--- config.mk ---
export PLATFORM = ihp-sg13g2
export DESIGN_NAME = sp_bank_arbiter_flat
export DESIGN_NICKNAME = d
export VERILOG_FILES = /design/src/rtl/sp_bank_arbiter_if.sv /design/src/rtl/sp_bank_arbiter.sv /design/src/flat_wrapper.sv
export SDC_FILE = /design/constraint.sdc
export NUM_CORES = 1
export LEC_CHECK = 0
export BUFFER_PORTS_ARGS = -buffer_cell sg13g2_buf_2
export CORE_MARGIN = 24
export CORE_UTILIZATION = 37
export DETAILED_ROUTE_END_ITERATION = 10
export HOLD_SLACK_MARGIN = 0.05
export PLACE_DENSITY = 0.84
export SYNTH_ARGS = -nofsm -noshare
export SYNTH_HDL_FRONTEND = slang
export SYNTH_SLANG_ARGS = --single-unit
--- constraint.sdc ---
create_clock -name CLK -period 2.75 [get_ports CLK]
set_input_delay 0.825 -clock CLK [delete_from_list [all_inputs] [get_ports CLK]]
set_output_delay 0.825 -clock CLK [all_outputs]
set_load 0.005 [all_outputs]
--- src/rtl/sp_bank_arbiter_if.sv ---
// Request/grant bundle between the bank's four requesters, its two FIFOs and the fence/status logic.
interface sp_bank_arbiter_if #(
   parameter int ADDR_W = 10,
   parameter int DATA_W = 64
);
   logic              dw_req;
   logic [ADDR_W-1:0] dw_addr;
   logic [DATA_W-1:0] dw_data;
   logic              gw_req;
   logic [ADDR_W-1:0] gw_addr;
   logic [DATA_W-1:0] gw_data;
   logic              dw_ack;
   logic              gw_ack;
   logic              dr_req;
   logic [ADDR_W-1:0] dr_addr;
   logic              gr_req;
   logic [ADDR_W-1:0] gr_addr;
   logic              dr_ack;
   logic              gr_ack;
   logic                     wFIFO_WEN;
   logic [ADDR_W+DATA_W-1:0] wFIFO_wdata;
   logic                     rFIFO_WEN;
   logic [ADDR_W:0]          rFIFO_wdata;
   logic              wFIFO_full;
   logic              rFIFO_full;
   logic              load_complete;
   logic              gemm_complete;
   logic              fence_req;
   logic              fence_done;
   logic              busy;
   logic              cnt_err;

   modport slave (
      input  dw_req, dw_addr, dw_data, gw_req, gw_addr, gw_data,
      input  dr_req, dr_addr, gr_req, gr_addr,
      input  wFIFO_full, rFIFO_full, load_complete, gemm_complete, fence_req,
      output dw_ack, gw_ack, dr_ack, gr_ack,
      output wFIFO_WEN, wFIFO_wdata, rFIFO_WEN, rFIFO_wdata,
      output fence_done, busy, cnt_err
   );

   modport master (
      output dw_req, dw_addr, dw_data, gw_req, gw_addr, gw_data,
      output dr_req, dr_addr, gr_req, gr_addr,
      output wFIFO_full, rFIFO_full, load_complete, gemm_complete, fence_req,
      input  dw_ack, gw_ack, dr_ack, gr_ack,
      input  wFIFO_WEN, wFIFO_wdata, rFIFO_WEN, rFIFO_wdata,
      input  fence_done, busy, cnt_err
   );
endinterface

--- src/rtl/sp_bank_arbiter.sv ---
// Round-robin write/read arbiter for one scratchpad bank with outstanding-count caps and a drain fence.
//
// state | meaning
// IDLE  | grants allowed on both channels
// FENCE | grants blocked, waiting for both outstanding counts to drain to zero
// DONE  | fence_done pulses for one cycle, then back to IDLE
module sp_bank_arbiter #(
   parameter int ADDR_W  = 10,
   parameter int DATA_W  = 64,
   parameter int MAX_OUT = 8
) (
   input  logic CLK,
   input  logic nRST,
   sp_bank_arbiter_if.slave bus
);
   localparam int CW = $clog2(MAX_OUT + 1);

   typedef enum logic [1:0] {IDLE, FENCE, DONE} state_t;

   state_t        state;
   logic [CW-1:0] wCnt, rCnt, wCntNext, rCntNext;
   logic          wLast, rLast;
   logic          wElig, rElig;
   logic          wGrant0, wGrant1, rGrant0, rGrant1;
   logic          wUnder, rUnder;
   logic          fenceDone, busyReg, cntErr;

   function automatic logic [CW-1:0] nextCnt(input logic [CW-1:0] c, input logic inc, input logic dec);
      if (inc && !dec)                return c + 1'b1;
      else if (dec && !inc && c != '0) return c - 1'b1;
      else                            return c;
   endfunction

   // Eligibility looks at the registered count, so a same-cycle completion never unblocks a full channel.
   always_comb begin
      wElig   = nRST && (state == IDLE) && !bus.wFIFO_full && (wCnt < CW'(MAX_OUT));
      rElig   = nRST && (state == IDLE) && !bus.rFIFO_full && (rCnt < CW'(MAX_OUT));
      wGrant0 = wElig && bus.dw_req && (!bus.gw_req || wLast);
      wGrant1 = wElig && bus.gw_req && (!bus.dw_req || !wLast);
      rGrant0 = rElig && bus.dr_req && (!bus.gr_req || rLast);
      rGrant1 = rElig && bus.gr_req && (!bus.dr_req || !rLast);
      wCntNext = nextCnt(wCnt, wGrant0 | wGrant1, bus.load_complete);
      rCntNext = nextCnt(rCnt, rGrant0 | rGrant1, bus.gemm_complete);
      wUnder   = bus.load_complete && !(wGrant0 | wGrant1) && (wCnt == '0);
      rUnder   = bus.gemm_complete && !(rGrant0 | rGrant1) && (rCnt == '0);
   end

   assign bus.dw_ack      = wGrant0;
   assign bus.gw_ack      = wGrant1;
   assign bus.dr_ack      = rGrant0;
   assign bus.gr_ack      = rGrant1;
   assign bus.wFIFO_WEN   = wGrant0 | wGrant1;
   assign bus.rFIFO_WEN   = rGrant0 | rGrant1;
   assign bus.wFIFO_wdata = wGrant1 ? {bus.gw_addr, bus.gw_data} : {bus.dw_addr, bus.dw_data};
   assign bus.rFIFO_wdata = rGrant1 ? {1'b1, bus.gr_addr} : {1'b0, bus.dr_addr};
   assign bus.fence_done  = fenceDone;
   assign bus.busy        = busyReg;
   assign bus.cnt_err     = cntErr;

   always_ff @(posedge CLK) begin
      if (!nRST) begin
         state     <= IDLE;
         wCnt      <= '0;
         rCnt      <= '0;
         wLast     <= 1'b1;
         rLast     <= 1'b1;
         fenceDone <= 1'b0;
         busyReg   <= 1'b0;
         cntErr    <= 1'b0;
      end else begin
         wCnt      <= wCntNext;
         rCnt      <= rCntNext;
         busyReg   <= (wCntNext != '0) || (rCntNext != '0);
         fenceDone <= 1'b0;
         if (wGrant0 || wGrant1) wLast <= wGrant1;
         if (rGrant0 || rGrant1) rLast <= rGrant1;
         if (wUnder || rUnder)   cntErr <= 1'b1;
         case (state)
            IDLE:    if (bus.fence_req) state <= FENCE;
            FENCE: begin
               if (wCntNext == '0 && rCntNext == '0) begin
                  state     <= DONE;
                  fenceDone <= 1'b1;
               end
            end
            DONE:    state <= IDLE;
            default: state <= IDLE;
         endcase
      end
   end
endmodule
--- src/flat_wrapper.sv ---
// flat-port wrapper written by rule: the top's interface ports become plain ports
module sp_bank_arbiter_flat 
#(
   parameter int ADDR_W  = 10,
   parameter int DATA_W  = 64,
   parameter int MAX_OUT = 8
)
  (CLK, nRST, bus_dw_req, bus_dw_addr, bus_dw_data, bus_gw_req, bus_gw_addr, bus_gw_data, bus_dr_req, bus_dr_addr, bus_gr_req, bus_gr_addr, bus_wFIFO_full, bus_rFIFO_full, bus_load_complete, bus_gemm_complete, bus_fence_req, bus_dw_ack, bus_gw_ack, bus_dr_ack, bus_gr_ack, bus_wFIFO_WEN, bus_wFIFO_wdata, bus_rFIFO_WEN, bus_rFIFO_wdata, bus_fence_done, bus_busy, bus_cnt_err);
  sp_bank_arbiter_if #(.ADDR_W(ADDR_W), .DATA_W(DATA_W)) bus_i ();
  input  logic CLK;
  input  logic nRST;
  input wire logic [$bits(bus_i.dw_req)-1:0] bus_dw_req;
  input wire logic [$bits(bus_i.dw_addr)-1:0] bus_dw_addr;
  input wire logic [$bits(bus_i.dw_data)-1:0] bus_dw_data;
  input wire logic [$bits(bus_i.gw_req)-1:0] bus_gw_req;
  input wire logic [$bits(bus_i.gw_addr)-1:0] bus_gw_addr;
  input wire logic [$bits(bus_i.gw_data)-1:0] bus_gw_data;
  input wire logic [$bits(bus_i.dr_req)-1:0] bus_dr_req;
  input wire logic [$bits(bus_i.dr_addr)-1:0] bus_dr_addr;
  input wire logic [$bits(bus_i.gr_req)-1:0] bus_gr_req;
  input wire logic [$bits(bus_i.gr_addr)-1:0] bus_gr_addr;
  input wire logic [$bits(bus_i.wFIFO_full)-1:0] bus_wFIFO_full;
  input wire logic [$bits(bus_i.rFIFO_full)-1:0] bus_rFIFO_full;
  input wire logic [$bits(bus_i.load_complete)-1:0] bus_load_complete;
  input wire logic [$bits(bus_i.gemm_complete)-1:0] bus_gemm_complete;
  input wire logic [$bits(bus_i.fence_req)-1:0] bus_fence_req;
  output wire logic [$bits(bus_i.dw_ack)-1:0] bus_dw_ack;
  output wire logic [$bits(bus_i.gw_ack)-1:0] bus_gw_ack;
  output wire logic [$bits(bus_i.dr_ack)-1:0] bus_dr_ack;
  output wire logic [$bits(bus_i.gr_ack)-1:0] bus_gr_ack;
  output wire logic [$bits(bus_i.wFIFO_WEN)-1:0] bus_wFIFO_WEN;
  output wire logic [$bits(bus_i.wFIFO_wdata)-1:0] bus_wFIFO_wdata;
  output wire logic [$bits(bus_i.rFIFO_WEN)-1:0] bus_rFIFO_WEN;
  output wire logic [$bits(bus_i.rFIFO_wdata)-1:0] bus_rFIFO_wdata;
  output wire logic [$bits(bus_i.fence_done)-1:0] bus_fence_done;
  output wire logic [$bits(bus_i.busy)-1:0] bus_busy;
  output wire logic [$bits(bus_i.cnt_err)-1:0] bus_cnt_err;
  assign bus_i.dw_req = bus_dw_req;
  assign bus_i.dw_addr = bus_dw_addr;
  assign bus_i.dw_data = bus_dw_data;
  assign bus_i.gw_req = bus_gw_req;
  assign bus_i.gw_addr = bus_gw_addr;
  assign bus_i.gw_data = bus_gw_data;
  assign bus_i.dr_req = bus_dr_req;
  assign bus_i.dr_addr = bus_dr_addr;
  assign bus_i.gr_req = bus_gr_req;
  assign bus_i.gr_addr = bus_gr_addr;
  assign bus_i.wFIFO_full = bus_wFIFO_full;
  assign bus_i.rFIFO_full = bus_rFIFO_full;
  assign bus_i.load_complete = bus_load_complete;
  assign bus_i.gemm_complete = bus_gemm_complete;
  assign bus_i.fence_req = bus_fence_req;
  assign bus_dw_ack = bus_i.dw_ack;
  assign bus_gw_ack = bus_i.gw_ack;
  assign bus_dr_ack = bus_i.dr_ack;
  assign bus_gr_ack = bus_i.gr_ack;
  assign bus_wFIFO_WEN = bus_i.wFIFO_WEN;
  assign bus_wFIFO_wdata = bus_i.wFIFO_wdata;
  assign bus_rFIFO_WEN = bus_i.rFIFO_WEN;
  assign bus_rFIFO_wdata = bus_i.rFIFO_wdata;
  assign bus_fence_done = bus_i.fence_done;
  assign bus_busy = bus_i.busy;
  assign bus_cnt_err = bus_i.cnt_err;
  sp_bank_arbiter #(.ADDR_W(ADDR_W), .DATA_W(DATA_W), .MAX_OUT(MAX_OUT)) u_core (.CLK(CLK), .nRST(nRST), .bus(bus_i));
endmodule
==> impl_metrics.csv, run 1 <==
group,metric,value,unit
timing,drv_slew,0,
drt,wl_metal3,9.782,mm
power_and_ir_drop,powerDensity,114.6,nW/um2
job,cap_viol_max_count,0,
clock_network,hold_buffers,0,
synth,synth_area,3574,um2
floorplan,num_tap_cells,0,
grt,grt_use_total,12.24,%
placed_design,hpwlAfterDp,19.04,mm
timing,final.setup_skew,0.005811,ns
min_path,hp-class,"reg -> reg",
synth,avgSynthCellArea,15.47,um2
floorplan,rows,25,
grt,grt_max_degree,9,
drt,ant_nets,0,
drt,detailroute.wirelength.metal4,682,um
timing,setup-tns-final,0,ns
layout,layoutNonFillerInstCount,533,
grt,antenna_found_initial,0,
synth,post_synth_inst_count,231,
floorplan,core,9253,um2
synth,synth.top_cell.area_share,44.67,%
clock_network,root_buffer,"buf_4",
clock_network,cts_max_path_buffers,2,
grt,grt_pass1_wl,26.86,mm
drt,route.detailed.drc,0,
drt,vias_per_cell,5.572,
synth,synthFlopType,"dfrbpq_1",
worst_setup_path,crit_type,"in -> out",
power_and_ir_drop,power,721.6,uW
layout,antennaDiodeCount,0,
worst_setup_path,r2r_slack,1.13,ns
floorplan,io_pins,273,
synth,ys.warnings.count,1,
power_and_ir_drop,ir_worst_vdd,2.425,mV
grt,overflow,0,
clock_network,cts.clk_slew.worst_paths,0.03,ns
timing,hold_violations,0,
drt,finalWirelength,20.58,mm
timing,slew_headroom,91.76,%
clock_network,cts.sinks,15,
clock_network,cts_tree,"done",
layout,nets,713,
timing,min_period,2.667,ns
drt,drtIter0Drc,279,
layout,area_delta_synth_final,76.09,%
synth,synth_top_cell_by_area,"mux2_1",
synth,synth_cell_types,30,
outcome,status,"complete, no violations",
worst_setup_path,worst_setup_path_start_kind,"input port",
timing,tightest_slew,0.2067,ns
clock_network,insertion_delay,0.18,ns
drt,firstDrtPassIters,4,
drt,drt-wirelength-per-cell,38.61,um
floorplan,die_w,146.3,um
timing,max_freq,375.0,MHz
floorplan,dieArea,21400,um2
synth,synth_common_cells,"mux2_1, dfrbpq_1, nor2_1, buf_1, nor3_1",
synth,ys_seq_area_share,20.56,%
grt,grt_pass1_vias,2694,
worst_setup_path,critPathArrivalTime,1.84,ns
power_and_ir_drop,p_leak,234.5,nW
placed_design,globalplace.congestion,0.7989,
floorplan,die_h,146.3,um
placed_design,dp.cells,527,
layout,drive_gt1_share,55.16,%
drt,dr_total_vias,2970,
drt,wl_metal2,10.11,mm
clock_network,h-tree-depth,2,
floorplan,floorplan.initialDensity,38.63,%
timing,drv_fanout,0,
clock_network,cts_buffers,5,
worst_setup_path,path_max_fanout,8,
timing,fin_crit_sh,96.97,%
worst_setup_path,end_kind,"output pin",
worst_setup_path,worstPathRequired,1.93,ns
synth,synth_area_leaders,"mux2_1, dfrbpq_1, nor2_1",
synth,synth_seq_cells,15,
placed_design,io_buffers,272,
timing,setup_viol,0,
synth,synth_most_common_cell,"mux2_1",
power breakdown:
group / switching, mW / total [mW] / internal, mW
registers: 0.00601 / 0.309 / 0.303
logic: 0.116 / 0.291 / 0.175
clock network: 0.0541 / 0.122 / 0.0676
state kept, by name (all words and copies together), names as in the netlist:
| register | count |
|---|---|
| u_core.rLast | 1 |
| u_core.bus.busy | 1 |
| u_core.rCnt | 4 |
| u_core.wLast | 1 |
| u_core.state | 2 |
| u_core.wCnt | 4 |
| u_core.bus.cnt_err | 1 |
| u_core.bus.fence_done | 1 |
logic make-up (layout without fill, tap and decap cells):
| family | count (synthesis) | in the layout | synth area share, % |
|---|---|---|---|
| buffers and inverters | 25 | 313 | 5.635 |
| flip-flops | 15 | 15 | 20.56 |
| AO/OA/AOI/OAI | 20 | 20 | 6.191 |
| XOR/XNOR | 4 | 4 | 1.624 |
| AND/OR/NAND/NOR | 78 | 78 | 21.12 |
| other | 1 | 15 | 0.2030 |
| multiplexers | 88 | 88 | 44.67 |
critical path, stage by stage:
cell	delay [ns]
buf_2	0.06
or2_1	0.12
nor3_2	0.10
nand3_1	0.14
buf_4	0.13
buf_2	0.09
buf_2	0.14
mux2_1	0.16
buf_2	0.08
what timing repair did:
| action | CTS | global route |
|---|---|---|
| endpoints found under the setup margin | 8 | 12 |
| resized for setup | 1 | 1 |
| pin swaps | 0 | 1 |
| setup buffers | 0 | 0 |
| gates cloned | 0 | 0 |
| hold endpoints to repair | 0 | 0 |
path summary, 6_finish.rpt:
kind         cells after the start                      start                                to
max                              9             bus_wFIFO_full               bus_wFIFO_wdata[63]
min                              2  u_core.rLast$_SDFFE_PN1P_         u_core.rLast$_SDFFE_PN1P_
max reg2reg                      7  u_core.wCnt[3]$_SDFF_PN0_  u_core.bus.fence_done$_SDFF_PN0_
min reg2reg                      2  u_core.rLast$_SDFFE_PN1P_         u_core.rLast$_SDFFE_PN1P_
layout by cell type (no fill, tap or decap):
| cell | netlist | layout |
|---|---|---|
| nor3_2 | 0 | 1 |
| nand2_1 | 9 | 9 |
| and4_1 | 2 | 2 |
| nand4_1 | 4 | 4 |
| buf_2 | 2 | 280 |
| nor4_2 | 3 | 3 |
| nor3_1 | 11 | 10 |
| mux2_1 | 88 | 88 |
| nor4_1 | 3 | 3 |
| nor2b_1 | 9 | 9 |
| xnor2_1 | 4 | 4 |
| and2_1 | 4 | 4 |
| a221oi_1 | 6 | 6 |
| buf_1 | 12 | 16 |
| and3_1 | 4 | 4 |
| tiehi | 1 | 15 |
| nand2b_1 | 5 | 5 |
| or3_1 | 1 | 1 |
| buf_4 | 0 | 7 |
| nand2_2 | 1 | 1 |
| dfrbpq_1 | 15 | 15 |
| a22oi_1 | 2 | 2 |
| nor2_1 | 14 | 14 |
| a21o_1 | 1 | 1 |
| or2_1 | 2 | 2 |
| nand3_1 | 4 | 4 |
| a21oi_1 | 7 | 7 |
| nand2b_2 | 1 | 1 |
| inv_1 | 9 | 10 |
| or2_2 | 1 | 1 |
| o21ai_1 | 4 | 4 |
layer usage:
layer | vias up | share of wire (%) | GRT usage [%]
Metal2 | 1395 | 49 | 29.38
Metal1 | 1444 | - | -
Metal4 | 0 | 3.3 | 0.4048
Metal5 | - | 0 | 0
Metal3 | 131 | 48 | 20.22
per-stage QoR:
stage               worst slack (ns)  utilization, %  hold WS, ns  instance area [um2]
detailed placement          -0.01886           67.08       0.3354                 6207
finish                       0.08332           68.02       0.3438                 6294
global placement              0.1085           67.00       0.3234                 6200
CTS                          0.04144           67.94       0.3469                 6287
global route               -0.001848           68.02       0.3662                 6294
floorplan                     0.2247               -       0.3055                 3676
layout make-up:
class	instances	area (um2)
Fill cell	489	2959
Timing Repair Buffer	298	2685
Multi-Input combinational cell	190	2638
Sequential cell	15	734.8
Tie cell	15	108.9
Clock buffer	5	72.58
Inverter	9	48.99
Clock inverter	1	5.443
(Power assumes the default switching activity.)
==> run 2, diff against run 1 <==
PLACE_DENSITY = 0.95   (was 0.84)
RECOVER_POWER = 50   (was not set)
==> impl_metrics.csv, run 2 (synthesized netlist as in run 1, its figures left out) <==
group,metric,value,unit
worst_setup_path,worst_setup_path_start_kind,"input port",
clock_network,insertion_delay,0.19,ns
layout,final_util,67.51,%
floorplan,die_h,146.3,um
worst_setup_path,crit_path_end,"bus_wFIFO_wdata[24]",
placed_design,io_buffers,272,
placed_design,hpwlAfterDp,19.54,mm
floorplan,core,9253,um2
drt,drt-wirelength-per-cell,39.21,um
timing,fin_crit_sh,98.15,%
floorplan,dieArea,21400,um2
grt,grt_pass1_wl,27.49,mm
worst_setup_path,slowest_stage,"buf_1",
worst_setup_path,crit_cells,8,
grt,grt_max_degree,9,
drt,route.detailed.drc,0,
floorplan,rows,25,
timing,final.setup_skew,0.002915,ns
worst_setup_path,worstRegToRegCells,8,
layout,nets,712,
drt,drtIter0Drc,205,
timing,whs,0.3403,ns
timing,tightest_slew,0.2173,ns
outcome,status,"complete, no violations",
drt,vias_per_cell,5.570,
layout,area_delta_synth_final,74.77,%
layout,antennaDiodeCount,0,
timing,drv_slew,0,
clock_network,cts_resized,0,
worst_setup_path,path_common_cell,"buf_2",
worst_setup_path,critPathArrivalTime,1.87,ns
clock_network,cts.clk_slew.worst_paths,0.03,ns
timing,setup_viol,0,
floorplan,floorplan.initialDensity,38.63,%
grt,overflow,0,
timing,slew_headroom,91.34,%
worst_setup_path,reg2reg_from,"u_core.state[1]$_SDFFE_PN0P_",
placed_design,globalplace.congestion,0.7879,
worst_setup_path,reg2reg_to,"u_core.state[1]$_SDFFE_PN0P_",
worst_setup_path,r2r_slack,1.15,ns
grt,antenna_found_initial,0,
drt,dr_total_vias,2963,
grt,grt_pass1_vias,2723,
timing,rsz0062_at_grt,"true",
layout,drive_gt1_share,49.25,%
drt,ant_nets,0,
drt,wl_metal2,9.969,mm
timing,drv_fanout,0,
layout,layout_commonest_cell,"buf_2",
clock_network,cts_buffers,5,
worst_setup_path,path_cells,"buf_2, or2_1, nor3_1, nand3_1, buf_8, buf_1, mux2_1, buf_2",
power_and_ir_drop,ir_worst_vdd,1.807,mV
min_path,hp-class,"reg -> reg",
timing,max_freq,370.5,MHz
clock_network,cts_setup_buffers,0,
floorplan,num_tap_cells,0,
grt,grt_use_total,12.60,%
worst_setup_path,slowest_delay,0.18,ns
layout,reg_top3,"u_core.rCnt (4), u_core.wCnt (4), u_core.state (2)",
floorplan,die_w,146.3,um
clock_network,cts.sinks,15,
power_and_ir_drop,powerDensity,114.6,nW/um2
drt,wl_metal3,9.694,mm
floorplan,io_pins,273,
drt,detailroute.wirelength.metal4,1.093,mm
clock_network,hold_buffers,0,
job,cap_viol_max_count,0,
clock_network,root_buffer,"buf_4",
timing,min_period,2.699,ns
min_path,whs_path_depth,2,
drt,firstDrtPassIters,4,
worst_setup_path,critical_path.top_delay_family,"buffers and inverters",
worst_setup_path,path_max_fanout,8,
worst_setup_path,cp_num_buf_inv,4,
clock_network,cts_max_path_buffers,2,
worst_setup_path,cp-startpoint,"bus_wFIFO_full",
clock_network,h-tree-depth,2,
worst_setup_path,end_kind,"output pin",
clock_network,cts_tree,"done",
layout,mostFrequentLayoutCells,"buf_2, mux2_1, buf_1, dfrbpq_1, tiehi",
power_and_ir_drop,p_leak,238.3,nW
timing,hold_violations,0,
worst_setup_path,crit_type,"in -> out",
drt,finalWirelength,20.86,mm
worst_setup_path,worstPathRequired,1.93,ns
run 2: changes by cell type in the layout (fill, tap and decap cells not counted), sizes merged:
cell,change
buf,-1
run 2: layout make-up:
class | instances | area (um2)
timing repair buffer | 297 | 2645
inverter | 9 | 48.99
multi-input combinational | 190 | 2631
clock inverter | 1 | 5.443
tie | 15 | 108.9
sequential | 15 | 734.8
clock buffer | 5 | 72.58
fill | 476 | 3006
run 2: how the worst min path moves through the flow:
stage,to,start,slack [ns]
floorplan,u_core.rLast$_SDFFE_PN1P_,u_core.rLast$_SDFFE_PN1P_,0.31
global placement,u_core.bus.cnt_err$_SDFFE_PN0P_,u_core.bus.cnt_err$_SDFFE_PN0P_,0.33
detailed placement,u_core.wLast$_SDFFE_PN1P_,u_core.wLast$_SDFFE_PN1P_,0.33
CTS,u_core.wLast$_SDFFE_PN1P_,u_core.wLast$_SDFFE_PN1P_,0.34
global route,u_core.wLast$_SDFFE_PN1P_,u_core.wLast$_SDFFE_PN1P_,0.37
finish,u_core.wLast$_SDFFE_PN1P_,u_core.wLast$_SDFFE_PN1P_,0.34
run 2: routing by layer:
metal / track usage (%) / up-vias / share of wire, %
Metal2: 30.61 / 1374 / 48
Metal3: 19.76 / 146 / 46
Metal4: 1.129 / 4 / 5.2
Metal5: 0.2157 / - / 0.48
Metal1: - / 1439 / -
run 2: through the flow:
stage               std cells  total power, mW  setup slack (ns)  area (um2)  TNS (ns)
floorplan                 245           0.4203            0.2247        3676         0
global route              532           0.7499         -0.009521        6247  -0.04454
CTS                       532           0.7218           0.05277        6310         0
global placement          526           0.5876           0.09693        6232         0
detailed placement        526           0.6001           0.05348        6232         0
finish                    532           0.7159           0.05096        6247         0
run 2: power breakdown:
part	internal (mW)	switching, mW	total (mW)
sequential	0.303	0.00590	0.309
clock	0.0676	0.0542	0.122
combinational	0.171	0.115	0.285
run 2: tightest hold or removal path: stages (launching register included):
cell      delay (ns)
dfrbpq_1        0.19
nand2b_1        0.05
nand3_1         0.07
==> run 3, diff against run 2 <==
GPL_TIMING_DRIVEN = 0   (was not set)
clock period = 2.6 ns   (was 2.75 ns; I/O delays follow)
==> impl_metrics.csv, run 3 (synthesized netlist as in run 1, its figures left out) <==
group,metric,value,unit
outcome,status,"finished, violations left",
outcome,violations,"setup timing",
worst_setup_path,slowest_delay,0.15,ns
min_path,whs_path_depth,2,
worst_setup_path,r2r_slack,0.82,ns
grt,antenna_found_initial,0,
grt,grt_max_degree,9,
timing,postLayoutSetupSlackWorst,-0.07292,ns
drt,firstDrtPassIters,5,
grt,grt_pass1_wl,30.68,mm
layout,antennaDiodeCount,0,
timing,fin_crit_sh,102.8,%
timing,hold_violations,0,
layout,nets,731,
worst_setup_path,cp_num_buf_inv,7,
floorplan,die_w,146.3,um
floorplan,core,9253,um2
clock_network,cts_tree,"done",
clock_network,cts_buffers,5,
layout,n_fill_cell,374,
worst_setup_path,critical_path.top_delay_family,"buffers and inverters",
power_and_ir_drop,powerDensity,117.6,nW/um2
worst_setup_path,reg2reg_to,"u_core.state[1]$_SDFFE_PN0P_",
grt,grt_pass1_vias,3041,
layout,layout_commonest_cell,"buf_2",
drt,route.detailed.drc,0,
min_path,hold-path-endpoint,"u_core.bus.cnt_err$_SDFFE_PN0P_",
drt,ant_nets,0,
timing,drv_fanout,0,
power_and_ir_drop,p_leak,225.8,nW
timing,setup-tns-final,-1.009,ns
clock_network,root_buffer,"buf_4",
timing,setup_viol,35,
placed_design,hpwlAfterDp,19.63,mm
worst_setup_path,crit_type,"in -> out",
job,cap_viol_max_count,0,
worst_setup_path,path_cells,"buf_8, or2_1, nor3_2, nand3_1, buf_2, buf_8, buf_16, buf_16, buf_1, mux2_1, buf_2",
drt,dr_total_vias,3550,
floorplan,floorplan.initialDensity,38.63,%
timing,tightest_slew,0.3096,ns
clock_network,h-tree-depth,2,
floorplan,die_h,146.3,um
timing,min_period,2.673,ns
min_path,hp-start,"u_core.bus.cnt_err$_SDFFE_PN0P_",
clock_network,cts_max_path_buffers,2,
grt,grt_use_total,13.91,%
power_and_ir_drop,ir_worst_vdd,1.753,mV
layout,drive_gt1_share,54.99,%
layout,reg_top3,"u_core.rCnt (4), u_core.wCnt (4), u_core.state (2)",
layout,area_delta_synth_final,92.13,%
drt,finalWirelength,24.41,mm
worst_setup_path,worst_setup_path_start_kind,"input port",
drt,vias_per_cell,6.443,
floorplan,rows,25,
placed_design,io_buffers,272,
power_and_ir_drop,power,807.7,uW
layout,mostFrequentLayoutCells,"buf_2, mux2_1, buf_1, dfrbpq_1, tiehi",
worst_setup_path,slowest_stage,"mux2_1",
timing,slew_headroom,87.65,%
worst_setup_path,worstRegToRegCells,9,
floorplan,io_pins,273,
clock_network,cts.sinks,15,
clock_network,insertion_delay,0.18,ns
drt,drtIter0Drc,472,
timing,max_freq,374.1,MHz
timing,drv_slew,0,
floorplan,dieArea,21400,um2
worst_setup_path,reg2reg_from,"u_core.state[1]$_SDFFE_PN0P_",
worst_setup_path,worstPathRequired,1.82,ns
placed_design,globalplace.congestion,0.7853,
drt,drt-wirelength-per-cell,44.29,um
min_path,hp-class,"reg -> reg",
worst_setup_path,path_max_fanout,5,
worst_setup_path,end_kind,"output pin",
layout,final_util,74.22,%
clock_network,cts.clk_slew.worst_paths,0.04,ns
timing,final.setup_skew,0.006227,ns
timing,rsz0062_at_grt,"true",
floorplan,num_tap_cells,0,
worst_setup_path,critPathArrivalTime,1.89,ns
grt,overflow,0,
[run 3: timing repair]
action                                 CTS  global route
gates cloned                             0             0
setup buffers                            6             7
endpoints found under the hold margin    0             0
resized for setup                       41            12
pin swaps                                3             2
setup endpoints to repair               76            72
hold buffers                             0             0
[run 3: power breakdown]
part           internal [mW]  total (mW)  switching, mW
sequential             0.320       0.327        0.00647
clock                 0.0715       0.128         0.0567
combinational          0.208       0.353          0.144
total                  0.600       0.808          0.208
[run 3: worst register-to-register path: stages (launching register included)]
cell	delay, ns
dfrbpq_1	0.18
nand2b_2	0.12
buf_1	0.12
nor4_2	0.31
buf_8	0.16
buf_1	0.17
nand2_2	0.08
a221oi_1	0.21
and2_1	0.16
and4_1	0.16
[run 3: final cells by class]
| type | count | area [um2] | share of cell area [%] |
|---|---|---|---|
| sequential | 15 | 734.8 | 10.70 |
| tie | 15 | 108.9 | 1.585 |
| multi-input combinational | 190 | 2638 | 38.41 |
| inverter | 9 | 48.99 | 0.7133 |
| buffer | 16 | 317.5 | 4.624 |
| clock inverter | 1 | 5.443 | 0.07926 |
| clock buffer | 5 | 72.58 | 1.057 |
| timing repair buffer | 300 | 2941 | 42.83 |
[run 3: through the flow]
stage	hold slack, ns	cells	cell area, um2	setup slack [ns]
2_1_floorplan	0.3055	245	3676	0.1647
3_3_place_gp	0.3197	517	6144	-0.2004
3_5_place_dp	0.3295	532	6252	-0.5154
5_1_grt	0.3741	551	6868	-0.1021
4_1_cts	0.3413	544	6724	-0.01525
6_report	0.3391	551	6868	-0.07292
[run 3: metal layers]
layer   share of wire, %  vias to the layer above  routed length, um  global-route usage [%]
Metal3                44                      344              10660                   21.43
Metal4                10                       22               2548                   1.981
Metal2                45                     1705              11010                   33.66
Metal1                 -                     1479                  -                       -
Metal5              0.74                        -                180                  0.1825
[run 3: how the worst max path moves through the flow]
stage	from	end	cells after the start
2_1_floorplan	bus_wFIFO_full	bus_wFIFO_wdata[22]	7
3_3_place_gp	nRST	bus_wFIFO_wdata[55]	9
3_5_place_dp	nRST	bus_wFIFO_wdata[41]	11
4_1_cts	bus_wFIFO_full	bus_wFIFO_wdata[41]	11
5_1_grt	bus_wFIFO_full	bus_wFIFO_wdata[36]	11
6_report	bus_wFIFO_full	bus_wFIFO_wdata[36]	11
